===== src/rtl/sdram_pkg.sv =====
// Shared constants for the SDRAM front-end and controller.
// FSM encodings, port ids and default bus widths.
package sdram_pkg;

    localparam int ADDR_W_DEF = 24;
    localparam int DATA_W_DEF = 32;

    localparam logic [1:0] ST_IDLE  = 2'd0;
    localparam logic [1:0] ST_ISSUE = 2'd1;
    localparam logic [1:0] ST_WAIT  = 2'd2;
    localparam logic [1:0] ST_RESP  = 2'd3;

    localparam logic PORT_A = 1'b0;
    localparam logic PORT_B = 1'b1;

endpackage


===== src/rtl/sdram_req_latch.sv =====
// Single-entry request holder for one arbiter port.
// Captures addr/d/we on an accepted start; clears when the grant completes.
module sdram_req_latch
    import sdram_pkg::*;
#(
    parameter int ADDR_W = ADDR_W_DEF,
    parameter int DATA_W = DATA_W_DEF
) (
    input  logic              clk,
    input  logic              reset,
    input  logic              start,
    input  logic [ADDR_W-1:0] addr,
    input  logic [DATA_W-1:0] d,
    input  logic              we,
    input  logic              clear,
    output logic              pending,
    output logic [ADDR_W-1:0] req_addr,
    output logic [DATA_W-1:0] req_d,
    output logic              req_we
);

    always_ff @(posedge clk) begin
        if (!reset) begin
            pending  <= 1'b0;
            req_addr <= '0;
            req_d    <= '0;
            req_we   <= 1'b0;
        end else if (clear) begin
            pending <= 1'b0;
        end else if (start && !pending) begin
            pending  <= 1'b1;
            req_addr <= addr;
            req_d    <= d;
            req_we   <= we;
        end
    end

endmodule


===== src/rtl/sdram_arbiter.sv =====
// Two-master front-end for the SDRAM controller.
// Serialises port A/B requests and re-issues starts swallowed by refresh.
module sdram_arbiter
    import sdram_pkg::*;
#(
    parameter int ADDR_W     = ADDR_W_DEF,
    parameter int DATA_W     = DATA_W_DEF,
    parameter int FIXED_PRIO = 0
) (
    input  logic              clk,
    input  logic              reset,
    input  logic [ADDR_W-1:0] a_addr,
    input  logic [DATA_W-1:0] a_d,
    input  logic              a_we,
    input  logic              a_start,
    output logic [DATA_W-1:0] a_q,
    output logic              a_done,
    output logic              a_busy,
    input  logic [ADDR_W-1:0] b_addr,
    input  logic [DATA_W-1:0] b_d,
    input  logic              b_we,
    input  logic              b_start,
    output logic [DATA_W-1:0] b_q,
    output logic              b_done,
    output logic              b_busy,
    output logic [ADDR_W-1:0] ctrl_addr,
    output logic [DATA_W-1:0] ctrl_d,
    output logic              ctrl_we,
    output logic              ctrl_start,
    input  logic              ctrl_busy,
    input  logic [DATA_W-1:0] ctrl_q,
    input  logic              ctrl_q_ready,
    input  logic              ctrl_init_done
);

    logic [1:0]        state;
    logic              grant;
    logic              last_grant;
    logic              win_b;
    logic              a_pend, b_pend;
    logic              a_clr, b_clr;
    logic [ADDR_W-1:0] a_raddr, b_raddr;
    logic [DATA_W-1:0] a_rd, b_rd;
    logic              a_rwe, b_rwe;

    // Pending clears as the data is captured, so busy is already low on done.
    assign a_clr = (state == ST_WAIT) && ctrl_q_ready && (grant == PORT_A);
    assign b_clr = (state == ST_WAIT) && ctrl_q_ready && (grant == PORT_B);

    sdram_req_latch #(.ADDR_W(ADDR_W), .DATA_W(DATA_W)) u_lat_a (
        .clk      (clk),
        .reset    (reset),
        .start    (a_start),
        .addr     (a_addr),
        .d        (a_d),
        .we       (a_we),
        .clear    (a_clr),
        .pending  (a_pend),
        .req_addr (a_raddr),
        .req_d    (a_rd),
        .req_we   (a_rwe)
    );

    sdram_req_latch #(.ADDR_W(ADDR_W), .DATA_W(DATA_W)) u_lat_b (
        .clk      (clk),
        .reset    (reset),
        .start    (b_start),
        .addr     (b_addr),
        .d        (b_d),
        .we       (b_we),
        .clear    (b_clr),
        .pending  (b_pend),
        .req_addr (b_raddr),
        .req_d    (b_rd),
        .req_we   (b_rwe)
    );

    assign a_busy     = a_pend;
    assign b_busy     = b_pend;
    assign ctrl_start = (state == ST_ISSUE);
    assign a_done     = (state == ST_RESP) && (grant == PORT_A);
    assign b_done     = (state == ST_RESP) && (grant == PORT_B);

    always_comb begin
        win_b = b_pend;
        if (a_pend && b_pend)
            win_b = (FIXED_PRIO != 0) ? 1'b0 : (last_grant == PORT_A);
    end

    always_ff @(posedge clk) begin
        if (!reset) begin
            state      <= ST_IDLE;
            grant      <= PORT_A;
            last_grant <= PORT_B;
            ctrl_addr  <= '0;
            ctrl_d     <= '0;
            ctrl_we    <= 1'b0;
            a_q        <= '0;
            b_q        <= '0;
        end else begin
            case (state)
                ST_IDLE: begin
                    if ((a_pend || b_pend) && ctrl_init_done && !ctrl_busy) begin
                        grant      <= win_b;
                        last_grant <= win_b;
                        ctrl_addr  <= win_b ? b_raddr : a_raddr;
                        ctrl_d     <= win_b ? b_rd : a_rd;
                        ctrl_we    <= win_b ? b_rwe : a_rwe;
                        state      <= ST_ISSUE;
                    end
                end
                ST_ISSUE: begin
                    if (ctrl_busy)
                        state <= ST_WAIT;
                end
                ST_WAIT: begin
                    if (ctrl_q_ready) begin
                        if (!ctrl_we && grant == PORT_A)
                            a_q <= ctrl_q;
                        if (!ctrl_we && grant == PORT_B)
                            b_q <= ctrl_q;
                        state <= ST_RESP;
                    end else if (!ctrl_busy) begin
                        // Start was eaten by a refresh: retry from IDLE.
                        state <= ST_IDLE;
                    end
                end
                default: state <= ST_IDLE;
            endcase
        end
    end

endmodule


===== config.mk =====
export PLATFORM = ihp-sg13g2
export DESIGN_NAME = sdram_arbiter
export DESIGN_NICKNAME = d
export VERILOG_FILES = /design/src/rtl/sdram_pkg.sv /design/src/rtl/sdram_req_latch.sv /design/src/rtl/sdram_arbiter.sv
export SDC_FILE = /design/constraint.sdc
export NUM_CORES = 1
export LEC_CHECK = 0
export BUFFER_PORTS_ARGS = -buffer_cell sg13g2_buf_4
export CAP_MARGIN = 40
export CORE_UTILIZATION = 45
export CTS_CLUSTER_SIZE = 7
export DETAILED_ROUTE_END_ITERATION = 16
export HOLD_SLACK_MARGIN = 0.05
export PLACE_DENSITY = 0.76
export SLEW_MARGIN = 20
export SYNTH_ARGS = -nofsm -noshare
export SYNTH_HDL_FRONTEND = slang
export SYNTH_SLANG_ARGS = --single-unit

===== constraint.sdc =====
create_clock -name clk -period 1 [get_ports clk]
set_input_delay 0.1 -clock clk [delete_from_list [all_inputs] [get_ports clk]]
set_output_delay 0.1 -clock clk [all_outputs]
set_load 0.01 [all_outputs]

===== ihp-sg13g2_excerpts/config.mk =====
# Excerpt of ihp-sg13g2/config.mk
# The design's config.mk overrides what is set with ?=.
export DONT_USE_CELLS += \
sg13g2_lgcp_1 \
sg13g2_sighold \
sg13g2_slgcp_1 \
sg13g2_dfrbp_2
export IO_PLACER_V ?= Metal2
export IO_PLACER_H ?= Metal3
export MIN_ROUTING_LAYER    ?= Metal2
export MAX_ROUTING_LAYER    ?= Metal5

===== ihp-sg13g2_excerpts/tech.lef =====
# Excerpt of ihp-sg13g2/lef/sg13g2_tech.lef
LAYER Metal2
  TYPE ROUTING ;
  DIRECTION VERTICAL ;
  PITCH 0.48 ;
  WIDTH 0.20 ;
END Metal2
LAYER Metal3
  TYPE ROUTING ;
  DIRECTION HORIZONTAL ;
  PITCH 0.42 ;
  WIDTH 0.20 ;
END Metal3
LAYER Metal4
  TYPE ROUTING ;
  DIRECTION VERTICAL ;
  PITCH 0.48 ;
  WIDTH 0.20 ;
END Metal4
LAYER Metal5
  TYPE ROUTING ;
  DIRECTION HORIZONTAL ;
  PITCH 0.42 ;
  WIDTH 0.20 ;
END Metal5
# Excerpt of ihp-sg13g2/lef/sg13g2_stdcell.lef
SITE CoreSite
  CLASS CORE ;
  SIZE 0.48 BY 3.78 ;
END CoreSite

===== ihp-sg13g2_excerpts/setRC.tcl =====
# Excerpt of ihp-sg13g2/setRC.tcl
# Resistance in kohm and capacitance in pF, per um of wire. Final timing uses extracted values instead.
set_layer_rc -layer Metal2 -resistance 2.53519E-03 -capacitance 1.69121E-04
set_layer_rc -layer Metal3 -resistance 1.54329E-03 -capacitance 1.82832E-04
set_layer_rc -layer Metal4 -resistance 6.31424E-04 -capacitance 1.66454E-04
set_layer_rc -layer Metal5 -resistance 6.84051E-04 -capacitance 8.57431E-05
set_wire_rc -signal -resistance 2.07259E-03 -capacitance 1.73072E-04
set_wire_rc -clock -resistance 2.48603E-03 -capacitance 1.44812E-04

===== ihp-sg13g2_excerpts/cells.lib =====
/* An excerpt, not the whole library; the values are those that the flow read. Cells: for some kinds
   of gate, the type with the most total area after synthesis (run 1). It also covers part of the
   worst setup path after layout (run 1). Some of that path's arcs have their delay table, in full.
   Where several tables fit an arc's edges, the slowest sets its delay; tables that set no delay on
   this path are left out. Everything else is left out. */
/* ihp-sg13g2/lib/sg13g2_stdcell_typ_1p20V_25C.lib */
library (sg13g2_stdcell_typ_1p20V_25C) {
  delay_model : table_lookup;
  capacitive_load_unit (1,pf);
  leakage_power_unit : "1pW";
  time_unit : "1ns";
  voltage_unit : "1V";
  nom_temperature : 25;
  nom_voltage : 1.2;
  operating_conditions (sg13g2_stdcell_typ_1p20V_25C) {
    process : 1;
    temperature : 25;
    voltage : 1.2;
  }
  lu_table_template (TIMING_DELAY_7x7ds1) {
    variable_1 : input_net_transition;
    variable_2 : total_output_net_capacitance;
  }
  cell (sg13g2_a21oi_1) {
    area : 9.072;
    cell_leakage_power : 114.477;
    pin (Y) {
      direction : "output";
      function : "!((A1*A2)+B1)";
    }
    pin (A1) {
      direction : "input";
      capacitance : 0.00301392;
    }
    pin (A2) {
      direction : "input";
      capacitance : 0.00304949;
    }
    pin (B1) {
      direction : "input";
      capacitance : 0.00287829;
    }
  }
  cell (sg13g2_dfrbpq_1) {
    area : 48.9888;
    cell_leakage_power : 510.516;
    pin (Q) {
      direction : "output";
      function : "IQ";
    }
    pin (CLK) {
      direction : "input";
      capacitance : 0.00276968;
    }
    pin (D) {
      direction : "input";
      capacitance : 0.00141962;
    }
    pin (RESET_B) {
      direction : "input";
      capacitance : 0.00508666;
    }
    ff (IQ,IQN) {
      clear : "RESET_B'";
      clocked_on : "CLK";
      next_state : "D";
    }
  }
  cell (sg13g2_dfrbpq_2) {
    area : 50.8032;
    pin (Q) {
      direction : "output";
      function : "IQ";
      timing () {
        related_pin : "CLK";
        timing_sense : non_unate;
        timing_type : rising_edge;
        cell_fall (TIMING_DELAY_7x7ds1) {
          index_1 ("0.0186, 0.0966, 0.174, 0.3294, 0.6408, 1.263, 2.5074");
          index_2 ("0.001, 0.0468, 0.078, 0.1296, 0.216, 0.36, 0.6");
          values ( \
            "0.166796, 0.229169, 0.264228, 0.321604, 0.417295, 0.576601, 0.841756", \
            "0.204373, 0.266674, 0.301771, 0.359087, 0.454836, 0.614001, 0.879566", \
            "0.229688, 0.291984, 0.327085, 0.384473, 0.480137, 0.639458, 0.904642", \
            "0.266348, 0.328652, 0.363775, 0.42114, 0.516847, 0.676008, 0.941281", \
            "0.317347, 0.379652, 0.414753, 0.472102, 0.567793, 0.727, 0.992259", \
            "0.386113, 0.448498, 0.483598, 0.540978, 0.636648, 0.795895, 1.06114", \
            "0.47277, 0.535037, 0.570129, 0.627507, 0.723248, 0.882508, 1.14765" \
          );
        }
      }
    }
    pin (CLK) {
      direction : "input";
      capacitance : 0.00277906;
    }
    pin (D) {
      direction : "input";
      capacitance : 0.00142328;
    }
    pin (RESET_B) {
      direction : "input";
      capacitance : 0.00513072;
    }
    ff (IQ,IQN) {
      clear : "RESET_B'";
      clocked_on : "CLK";
      next_state : "D";
    }
  }
  cell (sg13g2_mux2_1) {
    area : 18.144;
    pin (X) {
      direction : "output";
      function : "(!S*A0)+(S*A1)";
      timing () {
        related_pin : "S";
        timing_sense : negative_unate;
        timing_type : combinational;
        when : "(A0 * !A1)";
        cell_fall (TIMING_DELAY_7x7ds1) {
          index_1 ("0.0186, 0.0966, 0.174, 0.3294, 0.6408, 1.263, 2.5074");
          index_2 ("0.001, 0.0234, 0.039, 0.0648, 0.108, 0.18, 0.3");
          values ( \
            "0.138607, 0.204684, 0.240811, 0.299048, 0.395457, 0.555442, 0.821987", \
            "0.171992, 0.237997, 0.274246, 0.332492, 0.428918, 0.58914, 0.855724", \
            "0.193266, 0.259153, 0.295551, 0.353757, 0.450214, 0.610351, 0.876965", \
            "0.223782, 0.289763, 0.326061, 0.384371, 0.480781, 0.640974, 0.90745", \
            "0.268417, 0.334422, 0.370815, 0.429111, 0.525507, 0.685743, 0.952196", \
            "0.330238, 0.396961, 0.433315, 0.491585, 0.588106, 0.748273, 1.01484", \
            "0.412935, 0.481315, 0.517845, 0.576458, 0.672935, 0.833431, 1.0999" \
          );
        }
      }
    }
    pin (A0) {
      direction : "input";
      capacitance : 0.00278055;
    }
    pin (A1) {
      direction : "input";
      capacitance : 0.00288461;
    }
    pin (S) {
      direction : "input";
      capacitance : 0.00505031;
    }
  }
  cell (sg13g2_nand2_1) {
    area : 7.2576;
    cell_leakage_power : 81.2456;
    pin (Y) {
      direction : "output";
      function : "!(A*B)";
    }
    pin (A) {
      direction : "input";
      capacitance : 0.00288593;
    }
    pin (B) {
      direction : "input";
      capacitance : 0.00297812;
    }
  }
  cell (sg13g2_o21ai_1) {
    area : 9.072;
    pin (Y) {
      direction : "output";
      function : "!((A1+A2)*B1)";
      timing () {
        related_pin : "A2";
        timing_sense : negative_unate;
        timing_type : combinational;
        cell_rise (TIMING_DELAY_7x7ds1) {
          index_1 ("0.0186, 0.0966, 0.174, 0.3294, 0.6408, 1.263, 2.5074");
          index_2 ("0.001, 0.0234, 0.039, 0.0648, 0.108, 0.18, 0.3");
          values ( \
            "0.0584838, 0.216364, 0.323736, 0.501108, 0.797254, 1.29094, 2.11355", \
            "0.0878974, 0.251992, 0.359716, 0.537206, 0.834034, 1.32767, 2.1505", \
            "0.108542, 0.286795, 0.394957, 0.572486, 0.869307, 1.3633, 2.186", \
            "0.138326, 0.351492, 0.466028, 0.646014, 0.942668, 1.43697, 2.25916", \
            "0.182284, 0.454787, 0.590403, 0.787454, 1.09313, 1.58775, 2.4096", \
            "0.246029, 0.602823, 0.773941, 1.01491, 1.36082, 1.8818, 2.7062", \
            "0.341258, 0.812032, 1.03885, 1.34698, 1.78162, 2.39048, 3.28783" \
          );
        }
      }
    }
    pin (A1) {
      direction : "input";
      capacitance : 0.00337155;
    }
    pin (A2) {
      direction : "input";
      capacitance : 0.0033406;
    }
    pin (B1) {
      direction : "input";
      capacitance : 0.00320963;
    }
  }
}

# The excerpt's cells in the synthesized netlist (run 1)
[synth_cells_by_type] lib_cell="dfrbpq_1" count=241 total_area_um2=11806.3
[synth_cells_by_type] lib_cell="a21oi_1" count=238 total_area_um2=2159.1
[synth_cells_by_type] lib_cell="nand2_1" count=183 total_area_um2=1328.1
[synth_cells_by_type] lib_cell="mux2_1" count=57 total_area_um2=1034.2
[synth_cells_by_type] lib_cell="o21ai_1" count=62 total_area_um2=562.5
[synth_cells_by_type] lib_cell="types not in the excerpt (19)" count=295 total_area_um2=2975.5
[synth_cells_by_type] lib_cell="total" count=1076 total_area_um2=19865.8

# Cell delays on the worst setup path of the routed design (run 1)
# Extracted parasitics: loads include the wires, and delays are computed at the effective capacitance, not at the whole load.
[layout_launch] path_kind="register -> register" launch_clock_arrival_ns=0.2959
[layout_path_arcs] lib_cell="dfrbpq_2" pins="CLK -> Q" edge_in_out="rise -> fall" input_wire_delay_ns=0.0000 input_slew_ns=0.0243 output_load_pF=0.0081 arc_delay_ns=0.1791 t_out_ns=0.4750
[layout_path_arcs] lib_cell="nand2b_2" pins="A_N -> Y" edge_in_out="fall -> fall" input_wire_delay_ns=0.0000 input_slew_ns=0.0266 output_load_pF=0.0203 arc_delay_ns=0.1319 t_out_ns=0.6069
[layout_path_arcs] lib_cell="buf_1" pins="A -> X" edge_in_out="fall -> fall" input_wire_delay_ns=0.0004 input_slew_ns=0.0725 output_load_pF=0.0060 arc_delay_ns=0.0878 t_out_ns=0.6950
[layout_path_arcs] lib_cell="o21ai_1" pins="A2 -> Y" edge_in_out="fall -> rise" input_wire_delay_ns=0.0001 input_slew_ns=0.0293 output_load_pF=0.0102 arc_delay_ns=0.1280 t_out_ns=0.8231
[layout_path_arcs] lib_cell="buf_2" pins="A -> X" edge_in_out="rise -> rise" input_wire_delay_ns=0.0001 input_slew_ns=0.1332 output_load_pF=0.0221 arc_delay_ns=0.1380 t_out_ns=0.9611
[layout_path_arcs] lib_cell="buf_16" pins="A -> X" edge_in_out="rise -> rise" input_wire_delay_ns=0.0003 input_slew_ns=0.0578 output_load_pF=0.1016 arc_delay_ns=0.0941 t_out_ns=1.0556
[layout_path_arcs] lib_cell="buf_16" pins="A -> X" edge_in_out="rise -> rise" input_wire_delay_ns=0.0022 input_slew_ns=0.0392 output_load_pF=0.0560 arc_delay_ns=0.0764 t_out_ns=1.1341
[layout_path_arcs] lib_cell="mux2_1" pins="S -> X" edge_in_out="rise -> fall" input_wire_delay_ns=0.0013 input_slew_ns=0.0279 output_load_pF=0.0086 arc_delay_ns=0.1649 t_out_ns=1.3003
[layout_path_arcs] lib_cell="and2_1" pins="B -> X" edge_in_out="fall -> fall" input_wire_delay_ns=0.0001 input_slew_ns=0.0496 output_load_pF=0.0073 arc_delay_ns=0.0917 t_out_ns=1.3921
[layout_path_end] arrival_ns=1.3922 t_required_ns=1.1799 path_slack_ns=-0.2123

==> results.toml, run 1 <==
[clock_tree]
root_buffer = "buf_8"
insertion_delay_ps = 310
cts_max_path_buffers = 3
cts.sinks = 241
tritoncts = "done"
htree_levels = 3
clkTransAtPathRegs_ps = 20
cts_buffers = 44

[setup_path]
crit_path_start_kind = "register"
end_kind = "register"
r2r_start = "state[0]"
rr_endpoint = "u_lat_b.req_d[23]"
path_common_cell = "buf_16"
crit_required_ps = 1180
path_class = "register to register"
slowest_stage = "dfrbpq_2"
critPathBufInv = 4
critPathArrivalTime_ps = 1390
critical-path-max-stage-delay_ps = 180
timing.critical_path.max_delay_family = "buffers and inverters"
cp_max_fo = 7
reg2reg_depth = 8
reg2reg_setup_slack_ps = -210
path_cells = "nand2b_2, buf_1, o21ai_1, buf_2, buf_16, buf_16, mux2_1, and2_1"

[power_and_ir_drop]
p_int_mw = 21.82
p_clk_share_pct = 36.8
p_total_mw = 26.30
power.leakage_nw = 993.4
pwr-share-seq_pct = 52.4
powerDensity_nw_per_um2 = 763.7
ir_drop_mv = 14.34
sw_frac_of_total_pct = 17.04
switching_power_mw = 4.483
p_comb_share_pct = 10.9

[finish]
final_common_cell = "buf_4"
num-fill-cells = 1492
finalInstanceArea_sq_um = 34440
drive_gt1_share_pct = 36.18
final_cell_mix = "buf_4 (287), tiehi (241), dfrbpq_1 (236)"
n_antenna_cell = 0
fin_nets = 2063
syn2layout_area_growth_pct = 73.36
finish.utilization_pct = 78.97
fin_cells = 1921

[worst_hold_path]
hold_start = "b_addr[22]"
holdPathStages = 3
hold_end = "u_lat_b.req_addr[22]"
hold_class = "input pin to register"

[grt]
antenna_found_initial = 0
overflow = 0
grt_first_pass_wirelength_um = 80120
grt_pass1_vias = 10720
track_usage_pct = 11.42
grt_max_degree = 9

[yosys]
syn_avg_cell_area_sq_um = 18.46
ys_seq_elements = 241
yosysWarnings = 1
syn-cell-area_sq_um = 19870
synth.distinct_cells = 24
postSynthCellCount = 1076
ys_seq_area_share_pct = 59.43

[placement]
gp_congestion = 0.5818
port_buffers = 278
place_area_sq_um = 26790
dp_cells = 1677
dp_slack_ps = -237.8
dp_hpwl_um = 36830

[floorplanning]
tap_cells = 0
rows = 55
die_area_sq_um = 60080
initial_core_util_pct = 45.55
die_y_um = 245.1
core_area_sq_um = 43610
die_w_um = 245.1
num_io_pins = 279

[timing]
slew_viol_final = 0
setup-violations-final = 231
worst_pin_slew_ps = 221.6
fanout_violations = 0
setup_ws_ps = -212.3
rsz0062_at_grt = "true"
holdWs_ps = 68.25
tns_ps = -26140
finalClockSkew_ps = 13.25
min_period_ps = 1212
max_freq_mhz = 824.9
final_hold_viol_count = 0
timing.slew.headroom_pct = 91.16
post-route-period-util_pct = 121.2

[status]
violations = "negative setup slack"
status = "complete, but fails checks"

[detailed_routing]
routed_wirelength_um = 57300
drtIter0Drc = 700
vias_per_cell = 5.526
firstDrtPassIters = 5
drcViolationCount = 0
num_vias = 10620
ant_nets = 0
wl_per_cell_um = 29.83

[flow_run]
maxCapViolCount = 0
==> worst reg2reg max path, stage by stage, from the launching register on <==
cell	delay, ps
dfrbpq_2	180
nand2b_2	130
buf_1	90
o21ai_1	130
buf_2	140
buf_16	90
buf_16	80
mux2_1	170
and2_1	90
==> layer usage <==
layer   global-route usage (%)  up-vias  wire [um]
Metal5                       0        -         20
Metal1                       -     5247          -
Metal4                  0.2952        2       2307
Metal2                   30.21     5035      32420
Metal3                   16.68      332      22550
==> power groups by stage <==
| stage | Clock [mW] | Combinational, mW | Sequential [mW] |
|---|---|---|---|
| after floorplan | 0 | 0.932 | 13.8 |
| after global placement | 0 | 1.85 | 13.8 |
| after detailed placement | 0 | 1.88 | 13.8 |
| after CTS | 9.68 | 2.44 | 13.8 |
| after global routing | 10.0 | 3.05 | 13.8 |
| final | 9.67 | 2.86 | 13.8 |
==> how the worst max path moves through the flow <==
stage	cells after the start	slack, ps	end	from
floorplan	8	-100	u_lat_b.req_addr[10]	state[0]
global placement	7	-230	ctrl_addr[3]	u_lat_a.pending
detailed placement	7	-240	ctrl_addr[1]	u_lat_a.pending
CTS	8	-140	ctrl_addr[22]	u_lat_b.pending
global route	9	-310	a_q[12]	state[0]
finish	8	-210	u_lat_b.req_d[23]	state[0]
==> Yosys cell counts, drive strengths merged <==
cell type,instances,area [sq um]
a21oi,238,2159
nand2,183,1328
o21ai,62,562.5
nor3,1,9.072
inv,2,10.89
nor4,2,32.66
mux2,57,1034
and2,59,535.2
tiehi,1,7.258
a22oi,2,21.70
or4,1,14.52
buf,90,1101
and3,1,12.70
nand3b,1,12.70
dfrbpq,241,11810
nor2,7,50.80
nand2b,124,1130
nor2b,4,36.29
==> layout make-up <==
class                      instances  area [sq um]  share of cell area [%]
sequential                       241         11820                   34.31
timing repair buffer             638         10800                   31.37
multi-input combinational        742          7972                   23.15
clock buffer                      56          2077                   6.032
tie                              241          1749                   5.079
clock inverter                     1         10.89                 0.03161
inverter                           2         10.89                 0.03161
==> flip-flops by register name, summed over array words and instances, names as in the netlist <==
name              flops
a_q                  32
u_lat_a.pending       1
grant                 1
ctrl_we               1
b_q                  32
u_lat_a.req_addr     24
u_lat_b.req_addr     24
u_lat_a.req_d        32
ctrl_d               32
u_lat_b.pending       1
u_lat_b.req_we        1
u_lat_a.req_we        1
u_lat_b.req_d        32
state                 2
last_grant            1
ctrl_addr            24
==> repair_timing <==
| action | in CTS | in global routing |
|---|---|---|
| hold buffers | 130 | 1 |
| endpoints found under the setup margin | 239 | 239 |
| gates resized for setup | 194 | 192 |
| cloned | 0 | 0 |
| pin swaps | 82 | 99 |
| setup buffers | 31 | 29 |
| endpoints found under the hold margin | 163 | 1 |
==> cell families (layout without fill, tap and decap cells) <==
logic type / Yosys count / in the layout / synth area share (%)
buffers and inverters: 92 / 697 / 5.599
muxes: 57 / 57 / 5.206
DFF: 241 / 241 / 59.43
other: 1 / 241 / 0.03653
AOI/OAI and AO/OA: 302 / 302 / 13.81
and+or+nand+nor: 383 / 383 / 15.92
No activity file was read; power rests on OpenSTA's default activity.
==> run 2, diff against run 1 <==
--- a/config.mk
+++ b/config.mk
@@ -5,13 +5,14 @@
 export SDC_FILE = /design/constraint.sdc
 export NUM_CORES = 1
 export LEC_CHECK = 0
+export ABC_AREA = 1
 export BUFFER_PORTS_ARGS = -buffer_cell sg13g2_buf_4
 export CAP_MARGIN = 40
 export CORE_UTILIZATION = 45
 export CTS_CLUSTER_SIZE = 7
 export DETAILED_ROUTE_END_ITERATION = 16
 export HOLD_SLACK_MARGIN = 0.05
-export PLACE_DENSITY = 0.76
+export PLACE_DENSITY = 0.75
 export SLEW_MARGIN = 20
 export SYNTH_ARGS = -nofsm -noshare
 export SYNTH_HDL_FRONTEND = slang
==> run 2 against run 1 <==
  * The run still ends with negative setup slack unresolved
  * Sequential share of layout area shrank 2.2 points
  * Total power grew 8.4%
  * Die area grew 4.3%
  * First-iteration DRC count grew 31%
  * Synthesized cell count grew 14%
  * Combinational power grew 58%
  * Cell count grew 8.7%
  * Clock power is essentially flat
  * Synthesized area grew 5.1%
  * Critical endpoint is now a_q[31]
==> results.toml, run 2 <==
[status]
status = "complete, but fails checks"
violations = "negative setup slack"

[power_and_ir_drop]
ir_drop_mv = 15.73
powerDensity_nw_per_um2 = 775.7
power.leakage_nw = 1014

[timing]
slew_viol_final = 0
setup-violations-final = 238
worst_pin_slew_ps = 296.5
max_freq_mhz = 828.7
post-route-period-util_pct = 120.7
fanout_violations = 0
rsz0062_at_grt = "true"
timing.slew.headroom_pct = 88.17
finalClockSkew_ps = 13.15
final_hold_viol_count = 0
min_period_ps = 1207
setup_ws_ps = -206.8
holdWs_ps = 72.24

[yosys]
synthTopCellsByArea = "dfrbpq_1 (57%), nor3_1 (13%), nor2_1 (11%), nor2b_1 (5.0%), nor3_2 (4.7%)"
syn-cell-area_sq_um = 20870
yosysMostFrequentCell = "nor2_1"
ys.flop_type = "dfrbpq_1"
yosysWarnings = 1
ys_seq_elements = 241
ys_seq_area_share_pct = 56.57
synth_area_leader_cell = "dfrbpq_1"
postSynthCellCount = 1222
synth.distinct_cells = 19
syn_avg_cell_area_sq_um = 17.08
netlist.area_leader.share_pct = 56.57
synth_commonest_cells = "nor2_1 (306), nor3_1 (291), dfrbpq_1 (241)"

[finish]
n_antenna_cell = 0
num-fill-cells = 1428
final_cell_mix = "buf_4 (302), tiehi (241), dfrbpq_1 (237)"
final_common_cell = "buf_4"
finalInstanceArea_sq_um = 36750
drive_gt1_share_pct = 44.64
fin_nets = 2237
syn2layout_area_growth_pct = 76.08
fin_cells = 2088
finish.utilization_pct = 80.74

[setup_path]
critPathBufInv = 5
critical-path-max-stage-delay_ps = 190
slowest_stage = "dfrbpq_2"
end_kind = "register"
timing.critical_path.max_delay_family = "simple AND/OR/NAND/NOR gates"
crit_path_start_kind = "register"
critPathArrivalTime_ps = 1360
cp_max_fo = 6
crit_required_ps = 1160
startpoint = "state[0]"
path_class = "register to register"
path_cells = "inv_4, nand3_1, nor2_2, buf_1, nand2_2, buf_8, inv_16, buf_2, nor2_1, nor3_2"
r2r_start = "state[0]"

[detailed_routing]
vias_per_cell = 5.728
drtIter0Drc = 917
routed_wirelength_um = 67800
wl_per_cell_um = 32.47
firstDrtPassIters = 5
num_vias = 11960
drcViolationCount = 0
ant_nets = 0

[placement]
gp_congestion = 0.6041
dp_cells = 1852
dp_slack_ps = -206.4
place_area_sq_um = 27920
dp_hpwl_um = 41090
port_buffers = 278

[clock_tree]
htree_levels = 3
insertion_delay_ps = 310
tritoncts = "done"
cts_buffers = 44
cts_max_path_buffers = 3
root_buffer = "buf_8"
cts.sinks = 241
clkTransAtPathRegs_ps = 30

[flow_run]
maxCapViolCount = 0

[floorplanning]
num_io_pins = 279
die_y_um = 250.4
tap_cells = 0
core_area_sq_um = 45520
initial_core_util_pct = 45.85
die_w_um = 250.4
die_area_sq_um = 62680
rows = 56

[grt]
grt_use_metal2_pct = 33.91
metal3_usage_pct = 18.48
gr-usage-metal4_pct = 1.191
overflow = 0
busiest_layer = "Metal2"
grt_max_degree = 9
antenna_found_initial = 0
grt_first_pass_wirelength_um = 93110
grt_pass1_vias = 12150
track_usage_pct = 12.98

[worst_hold_path]
hold_start = "b_d[22]"
hold_class = "input pin to register"
==> run 2: cell types whose count changed in the layout (fill, tap and decap cells not counted), sizes merged, moves of 4 or more <==
| cell | delta |
|---|---|
| a21oi | -234 |
| and2 | -59 |
| buf | +28 |
| dlygate4sd3 | +9 |
| inv | +15 |
| mux2 | -57 |
| nand2 | -168 |
| nand2b | -124 |
| nand3 | +4 |
| nor2 | +303 |
| nor2b | +110 |
| nor3 | +350 |
| o21ai | -5 |
==> run 2: metal layers <==
layer | wire length (um) | vias to the layer above
Metal3 | 25900 | 495
Metal2 | 37180 | 5696
Metal1 | - | 5766
Metal4 | 4727 | 4
Metal5 | 1 | -
==> run 2: report_power, final <==
part           switching [mW]  internal, mW
clock                    3.18          6.45
sequential              0.346          14.0
combinational            2.03          2.50
==> run 2: layout make-up <==
class	instances	area (sq um)	share of cell area, %
clock inverters	1	10.89	0.02962
inverters	17	199.6	0.5431
repair buffers	682	11430	31.11
flip-flops and latches	241	11810	32.15
clock buffers	49	2027	5.515
tie cells	241	1749	4.759
multi-input cells	857	9518	25.90
==> run 2: metrics by stage <==
step           total power, mW  TNS [ps]
2_1_floorplan            15.73         0
3_3_place_gp             17.23    -20980
3_5_place_dp             17.30    -26790
4_1_cts                  27.79    -14450
5_1_grt                  29.15    -37600
6_report                 28.51    -20980
==> run 2: kinds of logic after synthesis <==
family | share of synthesized area (%)
and+or+nand+nor | 33.84
DFF | 56.57
buffers and inverters | 6.763
AOI/OAI and AO/OA | 2.791
other | 0.03477
==> run 2: worst paths after layout <==
check | end | slack [ps] | depth (start not counted)
worst min-delay path | u_lat_b.req_d[22] | 70 | 3
worst max register to register | a_q[31] | -210 | 10
worst min register to register | u_lat_a.req_addr[18] | 300 | 2
worst max-delay path | a_q[31] | -210 | 10
==> run 2: repair_timing <==
action                                 CTS  global route
pin swaps                               80            54
setup endpoints to repair              236           243
gates resized for setup                366           206
hold buffers                           130            10
setup buffers                           37            21
endpoints found under the hold margin  162            10
gates cloned                             0             0
==> run 2: worst min-delay path: stages <==
cell and delay, ps:
buf_4 60, nor3_1 50, nor3_1 90
==> run 3, diff against run 2 <==
--- a/config.mk
+++ b/config.mk
@@ -6,7 +6,7 @@
 export NUM_CORES = 1
 export LEC_CHECK = 0
 export ABC_AREA = 1
-export BUFFER_PORTS_ARGS = -buffer_cell sg13g2_buf_4
+export BUFFER_PORTS_ARGS = -buffer_cell sg13g2_buf_2
 export CAP_MARGIN = 40
 export CORE_UTILIZATION = 45
 export CTS_CLUSTER_SIZE = 7
==> run 3 against run 2 <==
  * Cell count decreased by 0.53%
  * Hold slack gained 0.97 ps
  * Count of clock-buffer cells in the layout is the same
  * Global-route usage decreased by 0.70 points
  * Critical endpoint is now b_q[26]
  * The flow still finishes with violations (negative setup slack)
  * Total power shrank 1.8%
  * Critical path depth unchanged
  * Critical path type unchanged
  * Combinational power fell by 9.5%
==> results.toml, run 3 (synthesis gave the netlist of run 2 again) <==
[detailed_routing]
num_vias = 11640
firstDrtPassIters = 5
vias_per_cell = 5.605
routed_wirelength_um = 62020
wl_per_cell_um = 29.86
drtIter0Drc = 840
drcViolationCount = 0
ant_nets = 0

[power_and_ir_drop]
powerDensity_nw_per_um2 = 806.1
ir_drop_mv = 21.95
power.leakage_nw = 1071

[timing]
final_hold_viol_count = 0
finalClockSkew_ps = 8.768
worst_pin_slew_ps = 246.6
post-route-period-util_pct = 118.1
setup-violations-final = 225
rsz0062_at_grt = "true"
fanout_violations = 0
setup_ws_ps = -181.0
timing.slew.headroom_pct = 90.16
max_freq_mhz = 846.7
min_period_ps = 1181
slew_viol_final = 0

[setup_path]
path_common_cell = "nor2_2"
end_kind = "register"
path_cells = "inv_4, nand3_1, buf_2, nor2_2, nand2_2, buf_8, inv_16, buf_16, nor2_2, nor3_2"
path_class = "register to register"
crit_required_ps = 1150
crit_path_start_kind = "register"
critPathArrivalTime_ps = 1340
critical-path-max-stage-delay_ps = 200
slowest_stage = "dfrbpq_2"
r2r_start = "state[0]"
cp_max_fo = 8
startpoint = "state[0]"

[floorplanning]
die_area_sq_um = 62680
num_io_pins = 279
initial_core_util_pct = 45.85
die_w_um = 250.4
die_y_um = 250.4
core_area_sq_um = 45520
tap_cells = 0
rows = 56

[grt]
grt_max_degree = 9
overflow = 0
grt_pass1_vias = 11710
track_usage_pct = 12.28
antenna_found_initial = 0
grt_first_pass_wirelength_um = 88280

[clock_tree]
cts_max_path_buffers = 3
cts.sinks = 241
root_buffer = "buf_8"
htree_levels = 3
clkTransAtPathRegs_ps = 30
tritoncts = "done"
cts_buffers = 44
insertion_delay_ps = 310

[finish]
final_cell_mix = "buf_2 (312), tiehi (241), dfrbpq_1 (237)"
n_antenna_cell = 0
syn2layout_area_growth_pct = 66.45
finish.utilization_pct = 76.32
drive_gt1_share_pct = 44.44
final_common_cell = "buf_2"
fin_nets = 2226
fin_cells = 2077

[placement]
gp_congestion = 0.5876
dp_hpwl_um = 40110
port_buffers = 278
dp_cells = 1845

[worst_hold_path]
hold_start = "b_we"
hold_class = "input pin to register"

[flow_run]
maxCapViolCount = 0

[status]
status = "complete, but fails checks"
violations = "negative setup slack"
==> run 3: cell type report <==
| cell class | instances | area [sq um] |
|---|---|---|
| Multi-Input combinational cell | 857 | 9422 |
| Clock buffer | 49 | 2027 |
| Inverter | 17 | 176.0 |
| Tie cell | 241 | 1749 |
| Clock inverter | 1 | 10.89 |
| Timing Repair Buffer | 671 | 9542 |
| Fill cell | 1654 | 10780 |
| Sequential cell | 241 | 11810 |
==> run 3: worst paths after layout <==
check | to | slack [ps] | cells past startpoint
max | b_q[26] | -180 | 10
min | u_lat_b.req_we | 70 | 3
max reg2reg | b_q[26] | -180 | 10
min reg2reg | u_lat_b.req_addr[1] | 300 | 2
==> run 3: layer usage <==
metal   vias up  wire length [um]  global-route usage, %
Metal1     5725                 -                      -
Metal2     5432             33830                  32.26
Metal3      482             24480                  17.67
Metal4        2              3707                 0.7065
Metal5        -                 2                      0
==> run 3: worst max-delay path: cells and delay by family (launching register included) <==
kind	cells	cell delay, ps
flops	1	200
buf+inv	5	380
simple gates	5	460
==> run 3: metrics by stage <==
step / hold WS, ps / setup slack, ps / total power [mW] / cell area (sq um) / setup TNS (ps)
5_1_grt: 51.17 / -245.9 / 28.72 / 34740 / -40420
6_report: 73.22 / -181.0 / 28.00 / 34740 / -23140
3_5_place_dp: 294.5 / -214.8 / 17.02 / 26400 / -27710
4_1_cts: 50.17 / -123.7 / 27.49 / 33500 / -14880
3_3_place_gp: 291.3 / -173.0 / 16.95 / 26400 / -21030
2_1_floorplan: 222.9 / 1.027 / 15.73 / 22610 / 0
==> run 3: what timing repair did <==
action | CTS | global route
cloned | 0 | 0
endpoints found under the hold margin | 170 | 3
pin swaps | 44 | 72
endpoints found under the setup margin | 240 | 240
hold buffers | 138 | 3
setup buffers | 20 | 26
resized for setup | 404 | 144
==> run 3: power by group <==
part	switching (mW)	total, mW	internal [mW]
clock network	3.14	9.59	6.45
logic	1.91	4.10	2.20
registers	0.326	14.3	14.0
total	5.37	28.0	22.6
